`config.mk`:
```
export PLATFORM = ihp-sg13g2
export DESIGN_NAME = rd_control
export DESIGN_NICKNAME = d
export VERILOG_FILES = /design/src/rtl/rd_control.sv
export SDC_FILE = /design/constraint.sdc
export NUM_CORES = 1
export LEC_CHECK = 0
export BUFFER_PORTS_ARGS = -buffer_cell sg13g2_buf_4
export CAP_MARGIN = 30
export CORE_MARGIN = 30
export CORE_UTILIZATION = 40
export CTS_CLUSTER_SIZE = 8
export DETAILED_ROUTE_END_ITERATION = 8
export HOLD_SLACK_MARGIN = 0.02
export SYNTH_ARGS = -nofsm -noshare
export SYNTH_HDL_FRONTEND = slang
export SYNTH_SLANG_ARGS = --single-unit
```
`constraint.sdc`:
```
create_clock -name clk -period 1.9 [get_ports clk]
set_input_delay 0.095 -clock clk [delete_from_list [all_inputs] [get_ports clk]]
set_output_delay 0.095 -clock clk [all_outputs]
set_load 0.05 [all_outputs]
```
`src/rtl/rd_control.sv`:
```
// rtl/rd_control.sv - UART configuration read-back controller
//
// Snapshots the configuration register bank on a start request and sends it
// byte 0 first through the UART transmitter, pacing every byte on the
// transmitter's ready flag (drop = byte taken, rise = byte finished).
//
// Ports:
//   clk        system clock, all logic on the rising edge
//   rst        synchronous reset, active low
//   start_rd   read-back request (level); sampled only while idle or holding
//   conf_data  configuration bank, byte 0 = conf_data[7:0]
//   tx_rdy     UART TX idle flag (1 = can accept a byte)
//   tx_data    byte presented to the UART, registered
//   tx_start   one-cycle load strobe to the UART, registered
//   done_rd    one-cycle pulse once the final byte has left the UART
//   busy       high from the accepted request until done_rd
//   rd_leds    index of the byte currently in flight

module rd_control #(
    parameter int NUM_BYTES = 8
) (
    input  logic                   clk,
    input  logic                   rst,
    input  logic                   start_rd,
    input  logic [8*NUM_BYTES-1:0] conf_data,
    input  logic                   tx_rdy,
    output logic [7:0]             tx_data,
    output logic                   tx_start,
    output logic                   done_rd,
    output logic                   busy,
    output logic [2:0]             rd_leds
);

    localparam int         SHREG_W  = 8 * NUM_BYTES;
    localparam logic [2:0] LAST_IDX = 3'(NUM_BYTES - 1);

    typedef enum logic [2:0] {
        IDLE,
        SEND,
        WAIT_BUSY,
        WAIT_IDLE,
        DONE,
        HOLD
    } state_t;

    state_t               state;
    state_t               state_next;
    logic [SHREG_W-1:0]   shreg;
    logic [SHREG_W-1:0]   shreg_next;
    logic [2:0]           cnt;
    logic [2:0]           cnt_next;
    logic [7:0]           tx_data_next;
    logic                 tx_start_next;
    logic                 done_next;
    logic                 busy_next;

    always_ff @(posedge clk) begin
        if (!rst) begin
            state    <= IDLE;
            shreg    <= '0;
            cnt      <= '0;
            tx_data  <= '0;
            tx_start <= 1'b0;
            done_rd  <= 1'b0;
            busy     <= 1'b0;
        end else begin
            state    <= state_next;
            shreg    <= shreg_next;
            cnt      <= cnt_next;
            tx_data  <= tx_data_next;
            tx_start <= tx_start_next;
            done_rd  <= done_next;
            busy     <= busy_next;
        end
    end

    always_comb begin
        state_next    = state;
        shreg_next    = shreg;
        cnt_next      = cnt;
        tx_data_next  = tx_data;
        tx_start_next = 1'b0;
        done_next     = 1'b0;
        busy_next     = busy;

        case (state)
            IDLE: begin
                if (start_rd) begin
                    // The whole bank is captured here so later register
                    // writes cannot tear the transfer.
                    shreg_next = conf_data;
                    cnt_next   = '0;
                    busy_next  = 1'b1;
                    state_next = SEND;
                end
            end
            SEND: begin
                if (tx_rdy) begin
                    tx_data_next  = shreg[7:0];
                    tx_start_next = 1'b1;
                    state_next    = WAIT_BUSY;
                end
            end
            WAIT_BUSY: begin
                // Only the falling ready proves the UART latched the byte;
                // a lingering or glitching high is not progress.
                if (!tx_rdy) begin
                    state_next = WAIT_IDLE;
                end
            end
            WAIT_IDLE: begin
                if (tx_rdy) begin
                    if (cnt == LAST_IDX) begin
                        // Outputs are registered, so the pulse and the busy
                        // drop are visible while the FSM sits in DONE.
                        done_next  = 1'b1;
                        busy_next  = 1'b0;
                        state_next = DONE;
                    end else begin
                        cnt_next   = cnt + 3'd1;
                        shreg_next = shreg >> 8;
                        state_next = SEND;
                    end
                end
            end
            DONE: begin
                state_next = HOLD;
            end
            HOLD: begin
                // A level request must be released before it can rearm.
                if (!start_rd) begin
                    state_next = IDLE;
                end
            end
            default: begin
                state_next = IDLE;
            end
        endcase
    end

    assign rd_leds = cnt;

endmodule

```
Word-level counts from Yosys, hierarchy flattened
Index checks and enable logic that the tools add are counted.
{ "word_totals": {"regBits": 81, "inputBits": 68, "out_inout_bits": 14, "elab_cells": 50} }
{ "op_classes": {"n_addsub": 1, "n_eq_ne": 13, "mux": 21, "reduce_logical": 8} }
{ "ops": {"columns": ["op", "count"], "rows": [
  ["2-to-1 mux 64 bit", 3],
  ["one-hot mux 64 bit (2 select lines)", 1],
  ["2-to-1 mux 3 bit", 9],
  ["one-hot mux 3 bit (6 select lines)", 1],
  ["inequality test 2 bit, second input constant", 7],
  ["equality test 3 bit, second input constant", 3],
  ["AND reduction 4 bit", 2],
  ["equality test 3 x 2 -> 1 bit, second input constant", 2],
  ["one-hot mux 3 bit (2 select lines)", 1],
  ["2-to-1 mux 1 bit", 5],
  ["AND reduction 5 bit", 1],
  ["AND reduction 2 bit", 2],
  ["adder 3 x 1 -> 3 bit, second input constant", 1],
  ["equality test 3 x 1 -> 1 bit, second input constant", 1],
  ["logical NOT 3 bit", 1],
  ["AND reduction 3 bit", 1],
  ["one-hot mux 1 bit (2 select lines)", 1],
  ["nonzero test 2 bit", 1]
]} }

Logic depth before layout (Yosys ltp)
Gate-level depths: netlist (run 1).
{ "depth": {"depth_word": 4, "depth_mapped": 9, "depth_no_buf": 4} }

Worst setup path after synthesis (run 1)
Ideal clock, no wire load.
{ "synth_path": {"kind": "reg-to-reg", "startpoint": "register cnt[0] (netlist: rd_leds[0])", "endpoint": "register shreg[15]", "setup_ns": 0.126, "arrival_time_ns": 1.016, "slack_ns": 0.758, "path_stages_with_launch": 9, "path_buffers": 4, "path_cell_list": "dfrbpq_1 > nand3_1 > buf_1 > or2_1 > buf_4 > buf_16 > buf_16 > nand3b_1 > a21oi_1"} }
{ "synth_between": {"elab_chain_cells": 3} }
{ "synth_rtl": {"columns": ["item", "line", "text"], "rows": [
  ["start, declared", "50", "logic [2:0] cnt;"],
  ["start signal, assigned", "69", "cnt <= cnt_next;"],
  ["equality test 3 bit", "113", "if (cnt == LAST_IDX) begin"],
  ["inequality test 2 bit (no line)", null, null],
  ["AND reduction 4 bit (no line)", null, null],
  ["end signal, assigned", "68", "shreg <= shreg_next;"],
  ["end, declared", "48", "logic [SHREG_W-1:0] shreg;"]
]} }
Every way passes these cells.
A chain may end at the register's enable or synchronous reset.

Worst setup path after layout (run 1)
{ "layout_path": {"startpoint": "register state[1]", "endpoint": "register shreg[50]"} }
{ "layout_between": {"elab_chain_cells": 3, "elab_cells_between_ends": 8, "cone_classes": "eq/ne (4); mux (1); reduce/logical (3)"} }
{ "layout_rtl": {"columns": ["item", "line", "text"], "rows": [
  ["start, declared", "46", "state_t state;"],
  ["start signal, assigned", "67", "state <= state_next;"],
  ["equality test 3 x 2 -> 1 bit / logical NOT 3 bit (equally long branches)", "86", "case (state)"],
  ["inequality test 2 bit (no line) / nonzero test 2 bit (equally long branches)", null, null],
  ["AND reduction 4 bit (no line)", null, null]
]} }
Parallel ways exist; a longest one is shown, timed or not.

==> results of run 1 <==
==> final timing paths <==
check | from | end
setup / recovery | state[1] | shreg[50]
hold / removal | conf_data[52] | shreg[52]
setup reg to reg | state[1] | shreg[50]
hold reg to reg | shreg[2] | tx_data[2]
==> state kept, by name (all words and copies together), names as in the netlist <==
signal / cells
state: 3
done_rd: 1
tx_data: 8
tx_start: 1
busy: 1
rd_leds: 3
shreg: 64
==> worst min-delay path: stages <==
cell	delay, ns
buf_4	0.06
mux2_1	0.11
nand3b_1	0.05
a21oi_1	0.05
==> through the flow <==
step | worst slack, ns | instance area [um^2] | total power, mW | instances | hold WS (ns)
after floorplan | 0.758 | 9030 | 2.84 | 529 | 0.182
after global placement | 0.485 | 9820 | 2.95 | 629 | 0.264
after detailed placement | 0.437 | 9820 | 2.96 | 629 | 0.268
after CTS | 0.435 | 10800 | 4.86 | 671 | 0.0802
after global routing | 0.282 | 10800 | 4.99 | 671 | 0.0733
final | 0.445 | 10800 | 4.82 | 671 | 0.0920
==> timing repair <==
action,CTS,global route
hold endpoints to repair,13,0
setup endpoints to repair,0,0
hold buffers,10,0
==> cell families after synthesis <==
group / Yosys count
AO/OA/AOI/OAI: 156
XOR/XNOR: 1
buffers and inverters: 55
flip-flops: 81
multiplexers: 56
other: 1
AND/OR/NAND/NOR: 99
==> cell type report <==
cell class                 instances  area (um^2)  share of cell area
inverter                           5         27.2             0.00252
tie                               81          588              0.0544
clock buffer                      17          749              0.0693
timing repair buffer             160         1850               0.171
sequential                        81         3970               0.367
clock inverter                    15         81.6             0.00755
multi-input combinational        312         3550               0.328
==> cells in the mapped netlist <==
cell       n  area (um^2)
a21oi_1   76          689
buf_16     5          227
mux2_1    56         1020
nand3b_1  59          749
dfrbpq_1  81         3970
and3_1     1         12.7
nor3_1     3         27.2
buf_1     11         79.8
buf_8     18          425
tiehi      1         7.26
o21ai_1   78          708
buf_4      4         58.1
nand3_1    2         18.1
a221oi_1   1         14.5
nand2b_1   2         18.1
a22oi_1    1         10.8
xnor2_1    1         14.5
inv_1      5         27.2
and2_1     5         45.4
nor2b_1    1         9.07
nor2b_2    2         25.4
nor2_2     3         32.7
or2_1      2         18.1
nand2_1   19          138
buf_2     12          109
==> power by group through the flow <==
stage | clock, mW | combinational [mW] | sequential [mW]
2_1_floorplan | 0 | 0.324 | 2.51
3_3_place_gp | 0 | 0.440 | 2.52
3_5_place_dp | 0 | 0.446 | 2.52
4_1_cts | 1.91 | 0.462 | 2.50
5_1_grt | 1.98 | 0.509 | 2.50
6_report | 1.86 | 0.461 | 2.50
==> metal layers <==
| layer | part of all wire | up-vias | wire, um |
|---|---|---|---|
| Metal1 | - | 2020 | - |
| Metal2 | 0.57 | 1632 | 9830 |
| Metal3 | 0.42 | 43 | 7130 |
| Metal4 | 0.0091 | 0 | 156 |
| Metal5 | 0 | - | 0 |
==> flow_summary_export.csv, run 1 <==
group,metric,value,unit
logic_synthesis,seq_area_frac_synth,0.470,
worst_setup_path,max_stage_delay,0.19,ns
worst_setup_path,cp-start-kind,"flip-flop",
finish,syn2layout_area_growth,28.0,%
routing,first_pass_iters,4,
timing,final.min_clock_period,1.45,ns
logic_synthesis,ys.warnings.count,1,
global_route,grt-ovfl-total,0,
routing,drc,0,
routing,antenna_left,0,
worst_setup_path,path_class,"reg -> reg",
global_route,grt_pass1_wl,26600,um
finish,diodes,0,
timing,drv_slew,0,
timing,rsz0062_at_grt,"false",
clock_tree,cts_setup_buffers,0,
timing,slew-limit-headroom,0.892,
global_route,grt_pass1_vias,3981,
timing,clock.fmax,0.687,GHz
timing,worst_pin_slew,0.271,ns
finish,nets,726,
global_route,grt-busiest-layer,"Metal2",
finish,drive_gt1_frac,0.162,
worst_setup_path,reg2regPathDepth,8,
logic_synthesis,ys_seq_elements,81,
logic_synthesis,synth_simple_gate_area_frac,0.130,
global_route,use_metal3,0.0841,
clock_tree,cts_tree,"built",
die,io_pins,82,
status,run_status,"finished, violations left",
power_and_ir_drop,seqPwrFrac,0.518,
clock_tree,cts-root-buf,"buf_8",
worst_setup_path,end_kind,"flip-flop",
status,violations,"max-fanout violations",
timing,drv_fanout,1,
finish,utilization,0.519,
min_path,hold_depth,4,
run,maxCapViolCount,0,
timing,setup_violations,0,
power_and_ir_drop,pwr_density_cell,446,mW/mm^2
worst_setup_path,critPathSlowestCell,"buf_1",
worst_setup_path,r2r_setup_slack,0.45,ns
logic_synthesis,synthDistinctLibCells,25,
die,die_y,205,um
logic_synthesis,syn_inst,449,
finish,layout_common_cells,"81 x dfrbpq_1, 81 x tiehi, 81 x buf_4",
timing,fin_skew,0.0134,ns
routing,routedWlPerCell,25.5,um
die,fp.dieW,205,um
logic_synthesis,synth_area,0.00845,mm^2
die,die_area,0.0422,mm^2
power_and_ir_drop,max-vdd-ir-drop,0.00648,V
routing,vias,3695,
worst_setup_path,crit_cells,8,
die,start_util,0.406,
logic_synthesis,synth_comb_area_leader,"compound AO/OA/AOI/OAI gates",
timing,min_period_over_period,0.766,
routing,drtIter0Drc,157,
worst_setup_path,arrival,1.61,ns
placed_design,port_buffers,81,
worst_setup_path,path_delay_family,"buffers and inverters",
clock_tree,clock_latency,0.30,ns
worst_setup_path,path_max_fanout,8,
global_route,track_usage,0.0556,
placed_design,dpl.hpwl,13700,um
die,taps,0,
power_and_ir_drop,switching_share,0.173,
global_route,grt_use_metal4,0.000209,
logic_synthesis,synth_compound_area_frac,0.168,
global_route,grt_max_degree,17,
clock_tree,cts_made_buffers,17,
clock_tree,cts_sinks,81,
logic_synthesis,postSynthAreaPerCell,18.8,um^2
timing,hold_viol,0,
finish,n_fill_cell,1201,
logic_synthesis,muxShareOfSynthArea,0.120,
worst_setup_path,cp_common_cell,"buf_1",
clock_tree,cts_resized,0,
global_route,antenna_found_initial,0,
power_and_ir_drop,leakage,694,nW
power_and_ir_drop,clkPwrFrac,0.386,
clock_tree,path_clk_slew,0.03,ns
die,core_area,0.0208,mm^2
worst_setup_path,crit_buf_inv,4,
worst_setup_path,cp.required,2.06,ns
routing,post_drt_via_cell_ratio,5.51,
timing,fin_tns_setup,0,ns
placed_design,gp_congestion,0.524,
power_and_ir_drop,power_frac_comb,0.096,
logic_synthesis,synth_xor_xnor_area_share,0.00172,
worst_setup_path,cp_cell_sequence,"buf_1 > nor2b_2 > a22oi_1 > buf_1 > buf_1 > buf_1 > o21ai_1 > a21oi_1",
global_route,grt_use_metal2,0.144,
power_and_ir_drop,p_int,3.98,mW
die,rows,38,
power_and_ir_drop,switchingPower,0.835,mW
min_path,hold_class,"in -> reg",
clock_tree,cts_buffer_depth,2,
routing,drt_wl_total,17100,um
clock_tree,cts_max_level,4,
Power figures use the tool's default switching activity.
==> run 2, diff against run 1 <==
==> constraint.sdc (replaced) <==
create_clock -name clk -period 1.35 [get_ports clk]
set_input_delay 0.0675 -clock clk [delete_from_list [all_inputs] [get_ports clk]]
set_output_delay 0.0675 -clock clk [all_outputs]
set_load 0.05 [all_outputs]
==> flow_summary_export.csv, run 2 (synthesis gave the netlist of run 1 again) <==
group,metric,value,unit
die,core_area,0.0208,mm^2
finish,finish.instance_area,0.0111,mm^2
finish,largest-register,"shreg",
timing,worst_pin_slew,0.185,ns
worst_setup_path,arrival,1.39,ns
worst_setup_path,cp.required,1.51,ns
min_path,min_to,"shreg[11]",
placed_design,place_inst,635,
timing,clock.fmax,0.816,GHz
die,io_pins,82,
finish,layout_common_cells,"95 x buf_4, 81 x tiehi, 80 x dfrbpq_1",
global_route,track_usage,0.0557,
worst_setup_path,path_max_fanout,8,
finish,utilization,0.531,
die,fp.dieW,205,um
placed_design,pre_cts_slack,-0.0443,ns
timing,fin_tns_setup,0,ns
power_and_ir_drop,max-vdd-ir-drop,0.0127,V
die,die_y,205,um
finish,final_common_cell,"buf_4",
worst_setup_path,end_kind,"flip-flop",
finish,regArea,0.00397,mm^2
finish,largest_register_ffs,64,
clock_tree,cts_buffer_depth,2,
routing,drc,0,
placed_design,dpl.hpwl,13700,um
placed_design,place_area,0.0100,mm^2
worst_setup_path,worstReg2RegEnd,"shreg[18]",
timing,fin_skew,0.0149,ns
timing,slew-limit-headroom,0.926,
routing,vias,3804,
timing,drv_fanout,1,
finish,n_fill_cell,1172,
power_and_ir_drop,leakage,689,nW
worst_setup_path,cp-start-kind,"flip-flop",
finish,finalNonFillerCells,683,
run,maxCapViolCount,0,
min_path,hp-start,"conf_data[11]",
timing,hold_viol,0,
routing,first_pass_iters,4,
finish,multi_input_area,0.00355,mm^2
die,die_area,0.0422,mm^2
routing,drt_wl_total,17300,um
global_route,grt-ovfl-total,0,
finish,drive_gt1_frac,0.201,
placed_design,port_buffers,81,
die,start_util,0.406,
placed_design,gp_congestion,0.523,
finish,reg_top3,"shreg: 64 flops, tx_data: 8 flops",
finish,diodes,0,
clock_tree,cts_tree,"built",
clock_tree,cts_max_level,4,
timing,final.min_clock_period,1.23,ns
power_and_ir_drop,pwr_density_cell,619,mW/mm^2
clock_tree,cts-root-buf,"buf_8",
clock_tree,path_clk_slew,0.03,ns
clock_tree,cts_sinks,81,
routing,post_drt_via_cell_ratio,5.57,
clock_tree,cts_made_buffers,17,
timing,min_period_over_period,0.908,
routing,drtIter0Drc,194,
die,taps,0,
status,run_status,"finished, violations left",
global_route,grt_max_degree,17,
global_route,antenna_found_initial,0,
worst_setup_path,r2r_setup_slack,0.12,ns
timing,drv_slew,0,
timing,fin_ws,0.124,ns
status,violations,"max-fanout violations",
global_route,grt_pass1_wl,26800,um
finish,syn2layout_area_growth,30.9,%
clock_tree,clock_latency,0.30,ns
routing,antenna_left,0,
min_path,hold_class,"in -> reg",
worst_setup_path,timing.rr.start,"state[2]",
worst_setup_path,reg2regPathDepth,7,
min_path,hold_depth,4,
finish,nets,738,
routing,routedWlPerCell,25.3,um
global_route,grt_pass1_vias,4022,
timing,setup_violations,0,
die,rows,38,
worst_setup_path,path_class,"reg -> reg",
[run 2: changes by cell type in the layout (fill, tap and decap cells not counted), sizes merged]
| cell | before | now |
|---|---|---|
| buf | 167 | 179 |
[run 2: metrics by stage]
stage	power (mW)	hold WS (ns)
3_3_place_gp	4.18	0.236
2_1_floorplan	3.99	0.154
4_1_cts	6.88	0.0484
3_5_place_dp	4.19	0.238
6_report	6.84	0.0650
5_1_grt	7.07	0.0363
[run 2: area by class of cell]
class | count | area share
tie cells | 81 | 0.0532
repair buffers | 172 | 0.189
clock inverters | 15 | 0.00739
inverters | 5 | 0.00246
flip-flops and latches | 81 | 0.359
clock buffers | 17 | 0.0678
multi-input cells | 312 | 0.321
[run 2: critical path: stages, from the launching register on]
cell	delay, ns
dfrbpq_1	0.25
nand3b_1	0.12
buf_4	0.12
or2_1	0.09
buf_2	0.12
buf_1	0.17
nand3b_1	0.14
a21oi_1	0.10
[run 2: report_power, final]
group | internal (mW) | switching, mW | total [mW]
Sequential | 3.46 | 0.0613 | 3.52
Combinational | 0.374 | 0.306 | 0.680
Clock | 1.81 | 0.835 | 2.64
[run 2: per-layer routing]
metal,vias to the layer above,part of all wire,track usage,wire [um]
Metal1,2047,-,-,-
Metal5,-,0.00040,0,7
Metal3,71,0.43,0.0863,7470
Metal2,1680,0.55,0.142,9460
Metal4,6,0.021,0,370
[run 2: how the worst max path moves through the flow]
stage                           end  slack, ns       start
after floorplan           shreg[15]       0.21  rd_leds[0]
after global placement    shreg[32]        0.1    state[1]
after detailed placement  shreg[58]      -0.04    state[1]
after CTS                 shreg[18]       0.04    state[1]
after global routing      shreg[18]     -0.002    state[2]
final                     shreg[18]       0.12    state[2]
[run 2: timing repair]
item                                    4_1_cts  5_1_grt
setup buffers                                 3        3
pin swaps                                     1        2
endpoints found under the setup margin        8       54
endpoints found under the hold margin        12        0
hold buffers                                 10        0
gates resized for setup                       0        3
==> run 3, diff against run 2 <==
--- a/config.mk
+++ b/config.mk
@@ -8,7 +8,7 @@
 export BUFFER_PORTS_ARGS = -buffer_cell sg13g2_buf_4
 export CAP_MARGIN = 30
 export CORE_MARGIN = 30
-export CORE_UTILIZATION = 40
+export CORE_UTILIZATION = 30
 export CTS_CLUSTER_SIZE = 8
 export DETAILED_ROUTE_END_ITERATION = 8
 export HOLD_SLACK_MARGIN = 0.02
==> flow_summary_export.csv, run 3 (synthesis gave the netlist of run 1 again) <==
group,metric,value,unit
die,die_area,0.0519,mm^2
placed_design,dpl.hpwl,14800,um
min_path,hold_depth,4,
power_and_ir_drop,seqPwrFrac,0.516,
status,run_status,"finished, violations left",
power_and_ir_drop,leakage,1120,nW
timing,final.min_clock_period,1.25,ns
die,die_y,228,um
die,core_area,0.0279,mm^2
clock_tree,cts_tree,"built",
timing,worst_pin_slew,0.193,ns
global_route,track_usage,0.0486,
clock_tree,cts-root-buf,"buf_8",
power_and_ir_drop,clkPwrFrac,0.384,
worst_setup_path,cp.required,1.51,ns
routing,drc,0,
worst_setup_path,arrival,1.41,ns
clock_tree,cts_buffer_depth,2,
power_and_ir_drop,switchingPower,1.19,mW
finish,syn2layout_area_growth,30.2,%
power_and_ir_drop,p_int,5.63,mW
power_and_ir_drop,max-vdd-ir-drop,0.0115,V
finish,layout_common_cells,"81 x tiehi, 81 x buf_4, 78 x o21ai_1, 78 x dfrbpq_1, 76 x a21oi_1",
placed_design,port_buffers,81,
timing,slew-limit-headroom,0.923,
power_and_ir_drop,switching_share,0.174,
die,io_pins,82,
worst_setup_path,timing.rr.start,"state[2]",
timing,fin_tns_setup,0,ns
finish,largest-register,"shreg",
global_route,grt_pass1_wl,28200,um
die,fp.dieW,228,um
timing,drv_fanout,1,
worst_setup_path,worstReg2RegEnd,"shreg[12]",
routing,routedWlPerCell,26.8,um
timing,setup_violations,0,
worst_setup_path,crit_start,"state[2]",
finish,reg_top3,"shreg: 64 flops, tx_data: 8 flops",
die,taps,0,
routing,drtIter0Drc,132,
worst_setup_path,r2r_setup_slack,0.1,ns
routing,drt_wl_total,18300,um
clock_tree,clock_latency,0.30,ns
finish,utilization,0.395,
global_route,grt_max_degree,17,
finish,largest_register_ffs,64,
run,maxCapViolCount,0,
die,start_util,0.303,
routing,vias,3771,
routing,antenna_left,0,
global_route,grt_pass1_vias,4070,
status,violations,"max-fanout violations",
timing,drv_slew,0,
timing,fin_hold_ws,0.0688,ns
finish,nets,739,
power_and_ir_drop,power_frac_comb,0.100,
timing,hold_viol,0,
min_path,hold_class,"in -> reg",
routing,post_drt_via_cell_ratio,5.51,
clock_tree,cts_made_buffers,17,
global_route,grt-ovfl-total,0,
finish,diodes,0,
clock_tree,path_clk_slew,0.03,ns
clock_tree,cts_sinks,81,
worst_setup_path,cp-start-kind,"flip-flop",
power_and_ir_drop,pwr_density_cell,620,mW/mm^2
placed_design,gp_congestion,0.505,
timing,clock.fmax,0.798,GHz
die,rows,44,
worst_setup_path,path_max_fanout,8,
global_route,antenna_found_initial,0,
worst_setup_path,reg2regPathDepth,7,
finish,drive_gt1_frac,0.178,
worst_setup_path,critPathCapture,"shreg[12]",
worst_setup_path,path_class,"reg -> reg",
worst_setup_path,end_kind,"flip-flop",
timing,fin_skew,0.00688,ns
routing,first_pass_iters,4,
clock_tree,cts_max_level,4,
timing,min_period_over_period,0.928,
run 3: area by class of cell:
class	instances	area, um^2
Clock buffer	17	749
Sequential cell	81	3970
Multi-Input combinational cell	312	3550
Timing Repair Buffer	173	2040
Inverter	5	27.2
Fill cell	1749	16900
Clock inverter	15	81.6
Tie cell	81	588
run 3: power groups by stage:
stage	combinational, mW	clock, mW	sequential (mW)
finish	0.681	2.62	3.52
detailed placement	0.655	0	3.54
floorplan	0.456	0	3.53
CTS	0.678	2.68	3.52
global route	0.749	2.78	3.53
global placement	0.642	0	3.54
run 3: worst min path at each step:
stage                     slack [ns]           from          to
after CTS                       0.04  conf_data[16]   shreg[16]
after global placement          0.24            rst  rd_leds[1]
final                           0.07  conf_data[28]   shreg[28]
after global routing            0.04  conf_data[43]   shreg[43]
after floorplan                 0.15            rst    state[2]
after detailed placement        0.24            rst  rd_leds[2]
run 3: repair_timing:
item / CTS / global route
setup buffers: 0 / 3
resized for setup: 0 / 9
hold buffers: 10 / 0
endpoints found under the setup margin: 0 / 44
hold endpoints to repair: 12 / 0
run 3: worst max-delay path: stages (launching register included):
cell      delay, ns
dfrbpq_2       0.22
nand3b_1       0.18
buf_1          0.12
buf_8          0.09
buf_1          0.16
mux2_1         0.17
nand3b_1       0.09
a21oi_1        0.10
run 3: per-stage QoR:
step                      power (mW)  cell area (um^2)  cells  setup slack (ns)
after floorplan                 3.99              9030    529             0.208
after global placement          4.18              9960    639            0.0891
after detailed placement        4.20              9960    639            0.0361
after CTS                       6.87             11000    681            0.0256
after global routing            7.05             11000    684          -0.00391
final                           6.82             11000    684            0.0974
run 3: metal layers:
metal / track usage / routed length [um] / vias to the layer above
Metal1: - / - / 2048
Metal2: 0.128 / 10700 / 1665
Metal3: 0.0722 / 7350 / 56
Metal4: 0 / 212 / 2
Metal5: 0 / 4 / -
